==> src/rtl/processing_unit_pkg.sv <==
// Shared encodings for the processing_unit_seq datapath: ALU ops, operand
// select codes, sequencer states and condition-code helpers.
package processing_unit_pkg;

  typedef enum logic [2:0] {
    ALU_ADD  = 3'b000,
    ALU_AND  = 3'b001,
    ALU_NOT  = 3'b010,
    ALU_PASS = 3'b011,
    ALU_MUL  = 3'b100,
    ALU_SHL  = 3'b101,
    ALU_SHR  = 3'b110,
    ALU_SRA  = 3'b111
  } aluk_e;

  typedef enum logic [1:0] {
    DR_IR119 = 2'b00,
    DR_R6    = 2'b01,
    DR_R7    = 2'b10,
    DR_R0    = 2'b11
  } drmux_e;

  typedef enum logic [1:0] {
    SR1_IR119 = 2'b00,
    SR1_IR86  = 2'b01,
    SR1_R6    = 2'b10,
    SR1_R0    = 2'b11
  } sr1mux_e;

  typedef enum logic [1:0] {
    ST_IDLE = 2'b00,
    ST_EXEC = 2'b01,
    ST_DONE = 2'b10
  } state_e;

  localparam logic [2:0] NZP_RESET = 3'b010;
  localparam int unsigned R6_IDX = 6;
  localparam int unsigned R7_IDX = 7;

  // One-hot {N,Z,P} from the sign bit and a zero flag.
  function automatic logic [2:0] nzp_from(input logic msb, input logic is_zero);
    logic [2:0] nzp;
    if (is_zero) begin
      nzp = 3'b010;
    end else if (msb) begin
      nzp = 3'b100;
    end else begin
      nzp = 3'b001;
    end
    return nzp;
  endfunction

endpackage

==> src/rtl/register_file_seq.sv <==
// General-purpose register file: async clear, one synchronous write port and
// two asynchronous read ports (reads return the pre-write value on a write edge).
module register_file_seq #(
  parameter int WIDTH     = 16,
  parameter int REG_COUNT = 8,
  parameter int AW        = 3
) (
  input  logic             i_clk,
  input  logic             i_rst_n,
  input  logic             i_we,
  input  logic [AW-1:0]    i_waddr,
  input  logic [WIDTH-1:0] i_wdata,
  input  logic [AW-1:0]    i_raddr1,
  output logic [WIDTH-1:0] o_rdata1,
  input  logic [AW-1:0]    i_raddr2,
  output logic [WIDTH-1:0] o_rdata2
);

  // Fully decoded so every AW-bit address is backed even when REG_COUNT < 8.
  localparam int DEPTH = (1 << AW);

  logic [WIDTH-1:0] mem_q [DEPTH];

  // Register storage: cleared on reset, written on i_we.
  always_ff @(posedge i_clk or negedge i_rst_n) begin
    if (!i_rst_n) begin
      for (int i = 0; i < DEPTH; i++) begin
        mem_q[i] <= '0;
      end
    end else if (i_we) begin
      mem_q[i_waddr] <= i_wdata;
    end
  end

  assign o_rdata1 = mem_q[i_raddr1];
  assign o_rdata2 = mem_q[i_raddr2];

endmodule

==> src/rtl/processing_unit_seq.sv <==
// LC-3 style register-file/ALU datapath with a registered result, a
// start/busy/done handshake, a shift-add multiplier and NZP generation.
module processing_unit_seq
  import processing_unit_pkg::*;
#(
  parameter int WIDTH     = 16,
  parameter int REG_COUNT = 8,
  parameter int IMM_W     = 5
) (
  input  logic             i_CLK,
  input  logic             i_RST_N,
  input  logic             i_LD_REG,
  input  logic             i_LD_CC,
  input  logic [1:0]       i_DRMUX,
  input  logic [1:0]       i_SR1MUX,
  input  logic [15:0]      i_IR,
  input  logic [2:0]       i_ALUK,
  input  logic             i_START,
  input  logic [WIDTH-1:0] i_bus,
  output logic             o_BUSY,
  output logic             o_DONE,
  output logic [WIDTH-1:0] o_ToBus,
  output logic [2:0]       o_NZP
);

  localparam int AW = ($clog2(REG_COUNT) < 3) ? 3 : $clog2(REG_COUNT);
  localparam int SW = $clog2(WIDTH);
  localparam int CW = $clog2(WIDTH + 1);

  state_e           state_q, state_d;
  logic [WIDTH-1:0] to_bus_q, to_bus_d;
  logic [WIDTH-1:0] mcand_q, mcand_d;
  logic [WIDTH-1:0] mplier_q, mplier_d;
  logic [WIDTH-1:0] acc_q, acc_d;
  logic [CW-1:0]    cnt_q, cnt_d;
  logic [2:0]       nzp_q, nzp_d;

  logic [AW-1:0]    dr_addr_s, sr1_addr_s, sr2_addr_s;
  logic [WIDTH-1:0] sr1_s, rd2_s, sr2_s, imm_s, alu_s, acc_sum_s;
  logic [SW-1:0]    shamt_s;
  logic             unused_s;

  assign unused_s = ^i_IR[15:12];

  // Destination register select.
  always_comb begin
    dr_addr_s = '0;
    case (drmux_e'(i_DRMUX))
      DR_IR119: dr_addr_s = AW'(i_IR[11:9]);
      DR_R6:    dr_addr_s = AW'(R6_IDX);
      DR_R7:    dr_addr_s = AW'(R7_IDX);
      DR_R0:    dr_addr_s = '0;
      default:  dr_addr_s = '0;
    endcase
  end

  // First source register select.
  always_comb begin
    sr1_addr_s = '0;
    case (sr1mux_e'(i_SR1MUX))
      SR1_IR119: sr1_addr_s = AW'(i_IR[11:9]);
      SR1_IR86:  sr1_addr_s = AW'(i_IR[8:6]);
      SR1_R6:    sr1_addr_s = AW'(R6_IDX);
      SR1_R0:    sr1_addr_s = '0;
      default:   sr1_addr_s = '0;
    endcase
  end

  assign sr2_addr_s = AW'(i_IR[2:0]);
  assign imm_s      = {{(WIDTH-IMM_W){i_IR[IMM_W-1]}}, i_IR[IMM_W-1:0]};
  assign sr2_s      = i_IR[5] ? imm_s : rd2_s;
  assign shamt_s    = sr2_s[SW-1:0];

  register_file_seq #(
    .WIDTH    (WIDTH),
    .REG_COUNT(REG_COUNT),
    .AW       (AW)
  ) u_rf (
    .i_clk   (i_CLK),
    .i_rst_n (i_RST_N),
    .i_we    (i_LD_REG),
    .i_waddr (dr_addr_s),
    .i_wdata (i_bus),
    .i_raddr1(sr1_addr_s),
    .o_rdata1(sr1_s),
    .i_raddr2(sr2_addr_s),
    .o_rdata2(rd2_s)
  );

  // Single-cycle ALU; MUL is handled by the sequencer instead.
  always_comb begin
    alu_s = '0;
    case (aluk_e'(i_ALUK))
      ALU_ADD:  alu_s = sr1_s + sr2_s;
      ALU_AND:  alu_s = sr1_s & sr2_s;
      ALU_NOT:  alu_s = ~sr1_s;
      ALU_PASS: alu_s = sr1_s;
      ALU_SHL:  alu_s = sr1_s << shamt_s;
      ALU_SHR:  alu_s = sr1_s >> shamt_s;
      ALU_SRA:  alu_s = WIDTH'($signed(sr1_s) >>> shamt_s);
      ALU_MUL:  alu_s = '0;
      default:  alu_s = '0;
    endcase
  end

  assign acc_sum_s = mplier_q[0] ? (acc_q + mcand_q) : acc_q;

  // Sequencer next state: launch, shift-add iterations and result load.
  always_comb begin
    state_d  = state_q;
    to_bus_d = to_bus_q;
    mcand_d  = mcand_q;
    mplier_d = mplier_q;
    acc_d    = acc_q;
    cnt_d    = cnt_q;
    case (state_q)
      ST_IDLE: begin
        if (i_START) begin
          if (aluk_e'(i_ALUK) == ALU_MUL) begin
            mcand_d  = sr1_s;
            mplier_d = sr2_s;
            acc_d    = '0;
            cnt_d    = '0;
            state_d  = ST_EXEC;
          end else begin
            to_bus_d = alu_s;
            state_d  = ST_DONE;
          end
        end else begin
          state_d = ST_IDLE;
        end
      end
      ST_EXEC: begin
        acc_d    = acc_sum_s;
        mcand_d  = mcand_q << 1;
        mplier_d = mplier_q >> 1;
        cnt_d    = cnt_q + CW'(1);
        if (cnt_q == CW'(WIDTH - 1)) begin
          to_bus_d = acc_sum_s;
          state_d  = ST_DONE;
        end else begin
          state_d = ST_EXEC;
        end
      end
      ST_DONE: state_d = ST_IDLE;
      default: state_d = ST_IDLE;
    endcase
  end

  // Condition codes follow the bus whenever i_LD_CC is asserted.
  always_comb begin
    if (i_LD_CC) begin
      nzp_d = nzp_from(i_bus[WIDTH-1], i_bus == '0);
    end else begin
      nzp_d = nzp_q;
    end
  end

  // State, result, multiplier and condition-code registers.
  always_ff @(posedge i_CLK or negedge i_RST_N) begin
    if (!i_RST_N) begin
      state_q  <= ST_IDLE;
      to_bus_q <= '0;
      mcand_q  <= '0;
      mplier_q <= '0;
      acc_q    <= '0;
      cnt_q    <= '0;
      nzp_q    <= NZP_RESET;
    end else begin
      state_q  <= state_d;
      to_bus_q <= to_bus_d;
      mcand_q  <= mcand_d;
      mplier_q <= mplier_d;
      acc_q    <= acc_d;
      cnt_q    <= cnt_d;
      nzp_q    <= nzp_d;
    end
  end

  assign o_BUSY  = (state_q != ST_IDLE);
  assign o_DONE  = (state_q == ST_DONE);
  assign o_ToBus = to_bus_q;
  assign o_NZP   = nzp_q;

endmodule

==> config.mk <==
export PLATFORM = ihp-sg13g2
export DESIGN_NAME = processing_unit_seq
export DESIGN_NICKNAME = d
export VERILOG_FILES = /design/src/rtl/processing_unit_pkg.sv /design/src/rtl/register_file_seq.sv /design/src/rtl/processing_unit_seq.sv
export SDC_FILE = /design/constraint.sdc
export NUM_CORES = 1
export LEC_CHECK = 0
export ABC_AREA = 1
export BUFFER_PORTS_ARGS = -buffer_cell sg13g2_buf_4
export CAP_MARGIN = 10
export CORE_ASPECT_RATIO = 1.25
export CORE_MARGIN = 17
export CORE_UTILIZATION = 30
export CTS_CLUSTER_SIZE = 6
export DETAILED_ROUTE_END_ITERATION = 16
export PLACE_DENSITY = 0.53
export REMOVE_ABC_BUFFERS = 1
export SLEW_MARGIN = 40
export SYNTH_ARGS = -nofsm -noshare
export SYNTH_HDL_FRONTEND = slang
export SYNTH_SLANG_ARGS = --single-unit
==> constraint.sdc <==
create_clock -name i_CLK -period 5.4 [get_ports i_CLK]
set_input_delay 0.54 -clock i_CLK [delete_from_list [all_inputs] [get_ports i_CLK]]
set_output_delay 0.54 -clock i_CLK [all_outputs]
set_load 0.005 [all_outputs]
# After elaboration in Yosys (flattened, before gate mapping)
# Cells that the tools add are included.
# totals
romBits	0
wordCells	96
output_inout_bits	21
memories	0
regBits	202
ramBits	0
in_bits	44
latchBits	0
# op_classes
div	0
mux	36
eq_ne	20
addsub	3
n_lt_le_gt_ge	4
multipliers	0
bitwise	5
n_reduce_logical	10
shift	3
# ops
op	n
16-bit 2-to-1 mux	16
128-bit bitwise mux	1
16-bit one-hot mux with 2 select lines	4
16-bit one-hot mux with 7 select lines	1
16-bit binary-select mux with 3-bit select	2
16-bit demux with 3-bit select	1
16-bit adder	2
3-bit one-hot mux with 4 select lines	2
16-bit AND	1
16-bit zero test	1
16-bit NOT	1
16-bit by 4-bit left shift with 16-bit output	1
16-bit by 4-bit right shift with 16-bit output	1
16-bit by 4-bit >>> shifter with 16-bit output	1
3-bit == test, second input constant	4
4-bit >= comparator, second input constant	3
3-bit NOT with 4-bit output	3
2-bit == test, second input constant	5
5-bit 2-to-1 mux	2
5-bit one-hot mux with 2 select lines	1
2-bit inequality test, second input constant	4
2-bit by 1-bit == test with 1-bit output, second input constant	3
3-bit by 2-bit == test with 1-bit output, second input constant	2
2-bit zero test	3
12 further kinds	16

# Depth between registers and ports, before layout
# Gate-level depths: netlist of run 1.
# logic_depth
depth_word	11
depth_mapped	33
depth_no_buf	30

# Modules after synthesis
# From an unflattened synthesis of run 1, not the netlist that was laid out.
# hier_totals
cells_unflattened	2244
hier_area_um2	26629.2
# modules_own_cells
module	cells_each	seq_area_each_um2	instances	area_per_inst_um2
register_file_seq	1182	6270.6	1	14798.2
processing_unit_seq	1062	3625.2	1	11830.9

# Worst setup path before layout of run 1
# OpenSTA, ideal clock, no wires.
# synth_timing
path_type	input -> register
start	in i_IR[11]
end	reg to_bus_q[11] (netlist: o_ToBus[11])
t_arrival_ps	2634
path_stages	28
setup_ps	119
setup_slack_ps	2647
n_path_buf	9
required_ps	5281
path_cell_list	inv_1 nand2_2 nand2_2 buf_8 nand2_2 buf_16 buf_16 buf_16 buf_8 buf_8 buf_8 buf_8 buf_4 o21ai_1 nand3_1 nand2_2 nor2_1 nand2b_1 o21ai_1 nand2b_1 nand2b_1 a22oi_1 o21ai_1 o21ai_1 nand3_1 nand2_1 a21oi_1 a21o_1
# synth_between
elab_chain_len	10
word_cells_on_any_way	15
classes_between	add/sub: 1; shift: 3; mux: 8; bitwise: 3
# synth_rtl
item	line	source
from (decl)	processing_unit_seq.sv:16	input logic [15:0] i_IR,
3-bit one-hot mux with 4 select lines (*)	processing_unit_seq.sv:60	case (sr1mux_e'(i_SR1MUX))
3-bit NOT with 4-bit output (not written as such) (*)	register_file_seq.sv:35	assign o_rdata1 = mem_q[i_raddr1];
16-bit binary-select mux with 3-bit select (*)	register_file_seq.sv:35	
16-bit 2-to-1 mux (not written as such) (*) (2 in a row)	register_file_seq.sv:35	
16-bit adder (tied with other cells)	processing_unit_seq.sv:94	ALU_ADD: alu_s = sr1_s + sr2_s;
16-bit one-hot mux with 7 select lines (*)	processing_unit_seq.sv:93	case (aluk_e'(i_ALUK))
16-bit 2-to-1 mux (*)	processing_unit_seq.sv:119	if (aluk_e'(i_ALUK) == ALU_MUL) begin
16-bit 2-to-1 mux (*)	processing_unit_seq.sv:118	if (i_START) begin
16-bit one-hot mux with 2 select lines (*)	processing_unit_seq.sv:116	case (state_q)
to (signal assigned)	processing_unit_seq.sv:171	to_bus_q <= to_bus_d;
to (decl)	processing_unit_seq.sv:31	logic [WIDTH-1:0] to_bus_q, to_bus_d;
# Mark *: on every way between the ends. The rest lies on a longest branch, timed or not. The select of a mux whose other input is x is not followed.
# A chain may end at the register's enable or synchronous reset.

# Worst setup path in the final report of run 1
# layout_timing
start	in i_IR[1]
end	reg to_bus_q[15] (netlist: o_ToBus[15])
# layout_between
elab_chain_len	10
word_cells_on_any_way	14
classes_between	add/sub: 1; shift: 3; mux: 8; bitwise: 2
# layout_rtl
item	line	source
3-bit NOT with 4-bit output (not written as such)	register_file_seq.sv:36	assign o_rdata2 = mem_q[i_raddr2];
16-bit binary-select mux with 3-bit select	register_file_seq.sv:36	
16-bit 2-to-1 mux (not written as such) (2 in a row)	register_file_seq.sv:36	
16-bit 2-to-1 mux (*)	processing_unit_seq.sv:71	assign sr2_s = i_IR[5] ? imm_s : rd2_s;
16-bit adder (tied with other cells)	processing_unit_seq.sv:94	
16-bit one-hot mux with 7 select lines (*)	processing_unit_seq.sv:93	
16-bit 2-to-1 mux (*)	processing_unit_seq.sv:119	
16-bit 2-to-1 mux (*)	processing_unit_seq.sv:118	
16-bit one-hot mux with 2 select lines (*)	processing_unit_seq.sv:116	
# Marked as above.

==> results of run 1 <==
## Yosys cell counts
master	count
nor4_1	7
inv_1	226
buf_4	27
nand3_1	131
buf_16	3
nand4_1	8
inv_8	1
buf_1	104
buf_8	12
nand2b_1	28
xnor2_1	11
nor3_1	13
nor3_2	1
nand3b_1	10
a21oi_2	6
xor2_1	6
or2_1	1
and2_2	2
a22oi_1	42
a221oi_1	4
nand2_2	29
a21oi_1	184
nand2b_2	3
nand2_1	382
and2_1	10
o21ai_1	360
and3_1	23
nor2b_1	11
nor2_2	1
inv_4	1
nor2_1	102
a21o_1	24
inv_2	10
dfrbpq_1	202
buf_2	12
## final cells by class
cell class	instances	area [um^2]	share of cell area
clock inverter	1	7.26	0.000259
timing repair buffer	242	2190	0.0783
inverter	238	1330	0.0476
sequential	202	9900	0.353
clock buffer	49	2220	0.0794
multi-input combinational	1399	12400	0.441
## flip-flops by register name, indices dropped and copies added (netlist names)
| name | cells |
|---|---|
| u_rf.mem_q | 128 |
| acc_q | 16 |
| mcand_q | 16 |
| mplier_q | 16 |
| o_ToBus | 16 |
| cnt_q | 5 |
| o_NZP | 3 |
| state_q | 2 |
## power breakdown
group | internal [mW] | switching (mW) | total, mW
Sequential | 2.72 | 0.200 | 2.92
Clock | 1.32 | 0.561 | 1.88
Combinational | 0.557 | 0.898 | 1.46
Total | 4.59 | 1.66 | 6.26
## routing by layer
| layer | up-vias | wire, um |
|---|---|---|
| Metal1 | 7002 | - |
| Metal2 | 6440 | 32300 |
| Metal3 | 466 | 25800 |
| Metal4 | 4 | 3610 |
| Metal5 | - | 31 |
## logic make-up (layout without fill, tap and decap cells)
group / Yosys count / count (layout)
AO/OA/AOI/OAI: 620 / 620
buffers and inverters: 396 / 530
AND/OR/NAND/NOR: 762 / 762
flip-flops: 202 / 202
XOR/XNOR: 17 / 17
## worst max-delay path: cells and delay by family
| family | cells | cell delay (ps) |
|---|---|---|
| buf+inv | 5 | 820 |
| compound gates | 4 | 300 |
| simple gates | 20 | 1800 |
| xor+xnor | 1 | 130 |
## metrics by stage
stage | instances | setup slack, ps | instance area [um^2]
2_1_floorplan | 1839 | 1860 | 23600
3_3_place_gp | 2081 | 1670 | 25800
3_5_place_dp | 2081 | 1630 | 25800
4_1_cts | 2131 | 1950 | 28000
5_1_grt | 2131 | 1600 | 28000
6_report | 2131 | 1940 | 28000
## worst paths after layout
| kind | end | slack, ps |
|---|---|---|
| max in group asynchronous | u_rf.mem_q[34] | 3620 |
| worst max register to register | o_ToBus[15] | 2530 |
| worst max-delay path | o_ToBus[15] | 1940 |
| worst min-delay path | u_rf.mem_q[58] | 290 |
| worst min register to register | u_rf.mem_q[58] | 290 |
| min in group asynchronous | mplier_q[14] | 670 |
==> results.cfg, run 1 <==
[timing]
setup-tns-final_ps = 0
maxSlewViolCount = 0
skew_ps = 6.91
fin_crit_ps = 3460
hold_viol_final = 0
setup_viol = 0
drv_fanout = 0
slew_headroom = 0.793
fmax_mhz = 289
worst_pin_slew_ps = 518
fin_crit_sh = 0.641
grt_setup_unrepaired = false
fin_hold_ws_ps = 286

[cts]
clock-sinks = 202
cts_root_buffer = buf_16
ctsHoldBuffers = 0
clock_path_buffers = 3
cts_buffers = 43
cts_tree = built
cts_setup_buffers = 0
insertion_delay_ps = 270
path_clk_slew_ps = 20
ctsResizeCount = 0
cts_max_level = 3

[worst_setup_path]
worstPathRequired_ps = 5550
crit_fanout = 8
path_class = in -> reg
r2r.worst_path.cells = 26
startpoint = i_IR[1]
start_kind = primary input
cp_slowest_cell = buf_1
rr_startpoint = u_rf.mem_q[3]
worst_ep_arrival_time_ps = 3610
path_common_cell = nand2_2
end_kind = flip-flop
cp_slowest_stage_delay_ps = 310

[finish]
layout_commonest_cell = nand2_1
fill_cells = 5607
post-route-util = 0.336
layout.nets = 2170
diodes = 0
mostFrequentLayoutCells = nand2_1, o21ai_1, inv_1
syn_to_final_growth_pct = 10.9
drive_gt1_frac = 0.0770

[logic_synthesis]
seq_area_frac_synth = 0.392
ys_ff_latch = 202
synth_top_area_frac = 0.392
synth_xor_area_frac = 0.00977
syn_avg_cell_area_um2 = 12.6
synth.largest_area_cell = dfrbpq_1
synth_comb_area_leader = simple AND/OR/NAND/NOR gates
synth_mux_area_frac = 0
syn_area_mm2 = 0.0253
synthSimpleGateAreaFrac = 0.248
syn_inst = 1997
synthTopCellsByArea = dfrbpq_1, o21ai_1, nand2_1
synth.distinct_cells = 35
synth_compound_area_frac = 0.231
ys_warn_count = 1

[routing]
avgRoutedWirePerCell_um = 29.0
first_pass_iters = 4
vias_per_cell = 6.53
antenna_left = 0
drc = 0
wirelength_um = 61700
vias = 13912
first_iter_violations = 938

[power]
power.leakage_nw = 3570
power_mw = 6.26
p_per_area_mw_per_mm2 = 223
ir_drop_uv = 4030

[floorplanning]
start_util = 0.303
die_height_um = 358
rows = 85
die-area_mm2 = 0.105
core_mm2 = 0.0833
dieWidth_um = 294
nWellTaps = 0
ios = 65

[placed_design]
gp_congestion = 0.511
port_buffers = 60
dp_hpwl_um = 49300

[grt]
grt_pass1_vias = 13463
grt_max_degree = 9
metal2_usage = 0.194
grt_overflow = 0
metal3_usage = 0.114
antenna_found_initial = 0
grtUsagemetal4 = 0.00475
grt_usage = 0.0762
top_usage_layer = Metal2
grt_pass1_wl_um = 93800

[hold_path]
hold_path.class = reg -> reg
hold_depth = 2
hold_start = u_rf.mem_q[58]

[flow_run]
drv_cap = 0

[run_status]
status = finished, final reports clean
Note: power is estimated with default switching activity, not from simulation.
==> run 2, diff against run 1 <==
--- a/config.mk
+++ b/config.mk
@@ -5,7 +5,7 @@
 export SDC_FILE = /design/constraint.sdc
 export NUM_CORES = 1
 export LEC_CHECK = 0
-export ABC_AREA = 1
+export ABC_AREA = 0
 export BUFFER_PORTS_ARGS = -buffer_cell sg13g2_buf_4
 export CAP_MARGIN = 10
 export CORE_ASPECT_RATIO = 1.25
==> constraint.sdc (replaced) <==
create_clock -name i_CLK -period 3.28 [get_ports i_CLK]
set_input_delay 0.328 -clock i_CLK [delete_from_list [all_inputs] [get_ports i_CLK]]
set_output_delay 0.328 -clock i_CLK [all_outputs]
set_load 0.005 [all_outputs]
==> run 2 against run 1 <==
Final area is 9.7% higher; clock skew about the same; total power grew 61%; utilization down 0.78 points; wire length is 12% higher; combinational power is 62% higher; non-clock buffer count up 66; critical endpoint is now o_ToBus[13].
==> results.cfg, run 2 <==
[timing]
fin_crit_sh = 0.868
worst_pin_slew_ps = 777
slew_headroom = 0.690
skew_ps = 7.03
maxSlewViolCount = 0
finalWorstSetupSlack_ps = 434
fmax_mhz = 351
grt_setup_unrepaired = false
fin_crit_ps = 2850
setup-tns-final_ps = 0
hold_viol_final = 0
drv_fanout = 0
setup_viol = 0

[finish]
largest_reg_flops = 128
finalNonFillerCells = 1935
postLayoutCellArea_mm2 = 0.0307
layout_commonest_cell = buf_1
mostFrequentLayoutCells = buf_1, o21ai_1, dfrbpq_1
layout.nets = 1974
largest_register = u_rf.mem_q
diodes = 0
syn_to_final_growth_pct = 7.76
drive_gt1_frac = 0.0837

[power]
power_mw = 10.1
ir_drop_uv = 5800
p_per_area_mw_per_mm2 = 327
power.leakage_nw = 4100

[worst_setup_path]
path_class = in -> reg
crit_fanout = 8
start_kind = primary input
worst_ep_arrival_time_ps = 2990
end_kind = flip-flop
worstPathRequired_ps = 3420

[cts]
cts_buffers = 43
clock_path_buffers = 3
cts_setup_buffers = 0
ctsResizeCount = 0
cts_root_buffer = buf_16
path_clk_slew_ps = 20
cts_tree = built
clock-sinks = 202
ctsHoldBuffers = 0
cts_max_level = 3
insertion_delay_ps = 270

[logic_synthesis]
synth_top_area_frac = 0.347
synthTopCellsByArea = dfrbpq_1, mux2_1, mux4_1
ys_warn_count = 1
syn_inst = 1829
netlist_top_cells_count = o21ai_1, dfrbpq_1, mux2_1
synthSimpleGateAreaFrac = 0.145
synth_xor_area_frac = 0.0270
synth_most_common_cell = o21ai_1
syn_avg_cell_area_um2 = 15.6
syn_area_mm2 = 0.0285
synth.distinct_cells = 40
synth_mux_area_frac = 0.171
synth_compound_area_frac = 0.190
synth-main-ff-cell = dfrbpq_1
synth.largest_area_cell = dfrbpq_1
ys_ff_latch = 202
seq_area_frac_synth = 0.347
synth_comb_area_leader = compound AO/OA/AOI/OAI gates

[placed_design]
place_ws_ps = 180
dpl-instance-area_mm2 = 0.0285
gp_congestion = 0.509
dp.cells = 1885
dp_hpwl_um = 54600
port_buffers = 60

[floorplanning]
die-area_mm2 = 0.117
rows = 90
start_util = 0.305
core_mm2 = 0.0936
nWellTaps = 0
dieWidth_um = 310
ios = 65
die_height_um = 379

[grt]
grt_max_degree = 9
grt_overflow = 0
grt_pass1_wl_um = 103000
grt_usage = 0.0756
antenna_found_initial = 0
grt_pass1_vias = 13854

[routing]
vias = 13950
vias_per_cell = 7.21
antenna_left = 0
avgRoutedWirePerCell_um = 35.6
first_pass_iters = 5
wirelength_um = 68900
first_iter_violations = 889
drc = 0

[run_status]
status = finished, final reports clean

[hold_path]
hold_path.class = in -> reg

[flow_run]
drv_cap = 0
## run 2: final timing paths
path / start / to / slack [ps] / cells after the start
min in group asynchronous: i_RST_N / acc_q[0] / 430 / 2
max in group asynchronous: i_RST_N / u_rf.mem_q[29] / 2060 / 5
setup reg to reg: mcand_q[0] / o_ToBus[14] / 680 / 13
setup / recovery: i_SR1MUX[1] / o_ToBus[13] / 430 / 17
hold reg to reg: o_ToBus[2] / o_ToBus[2] / 290 / 2
hold / removal: i_LD_CC / o_NZP[1] / 220 / 2
## run 2: final cells by class
type | instances | area [um^2]
fill | 6126 | 62800
multi-input combinational | 1251 | 15200
clock buffer | 49 | 2220
clock inverter | 1 | 7.26
timing repair buffer | 308 | 2750
sequential | 202 | 9900
inverter | 124 | 688
## run 2: logic make-up after synthesis
logic type / count (synthesis)
buf+inv: 376
simple gates: 477
xor+xnor: 53
flops: 202
mux: 210
compound gates: 511
## run 2: where the power goes
part           internal [mW]  switching [mW]
combinational           1.11            1.26
sequential              4.21           0.379
clock                   2.17           0.930
total                   7.48            2.57
## run 2: metrics by stage
stage / utilization / hold WS, ps
final: 0.328 / 223
after global routing: 0.328 / 183
after CTS: 0.328 / 179
after detailed placement: 0.305 / 282
after global placement: 0.305 / 276
after floorplan: - / 264
## run 2: worst max-delay path, cell delays in order
cell	delay, ps
buf_4	90
buf_2	130
nor2_2	160
buf_1	220
buf_1	220
a221oi_1	110
or3_1	180
a21oi_2	110
or2_1	210
nand2b_1	140
nand4_1	110
a21o_2	190
a221oi_1	240
nor3_2	120
xor2_1	120
a221oi_1	240
nor3_2	90
## run 2: per-layer routing
metal / vias up / track usage / routed length [um]
Metal4: 3 / 0.00620 / 4040
Metal3: 512 / 0.113 / 29200
Metal2: 6580 / 0.192 / 35700
Metal1: 6855 / - / -
Metal5: - / 0 / 11
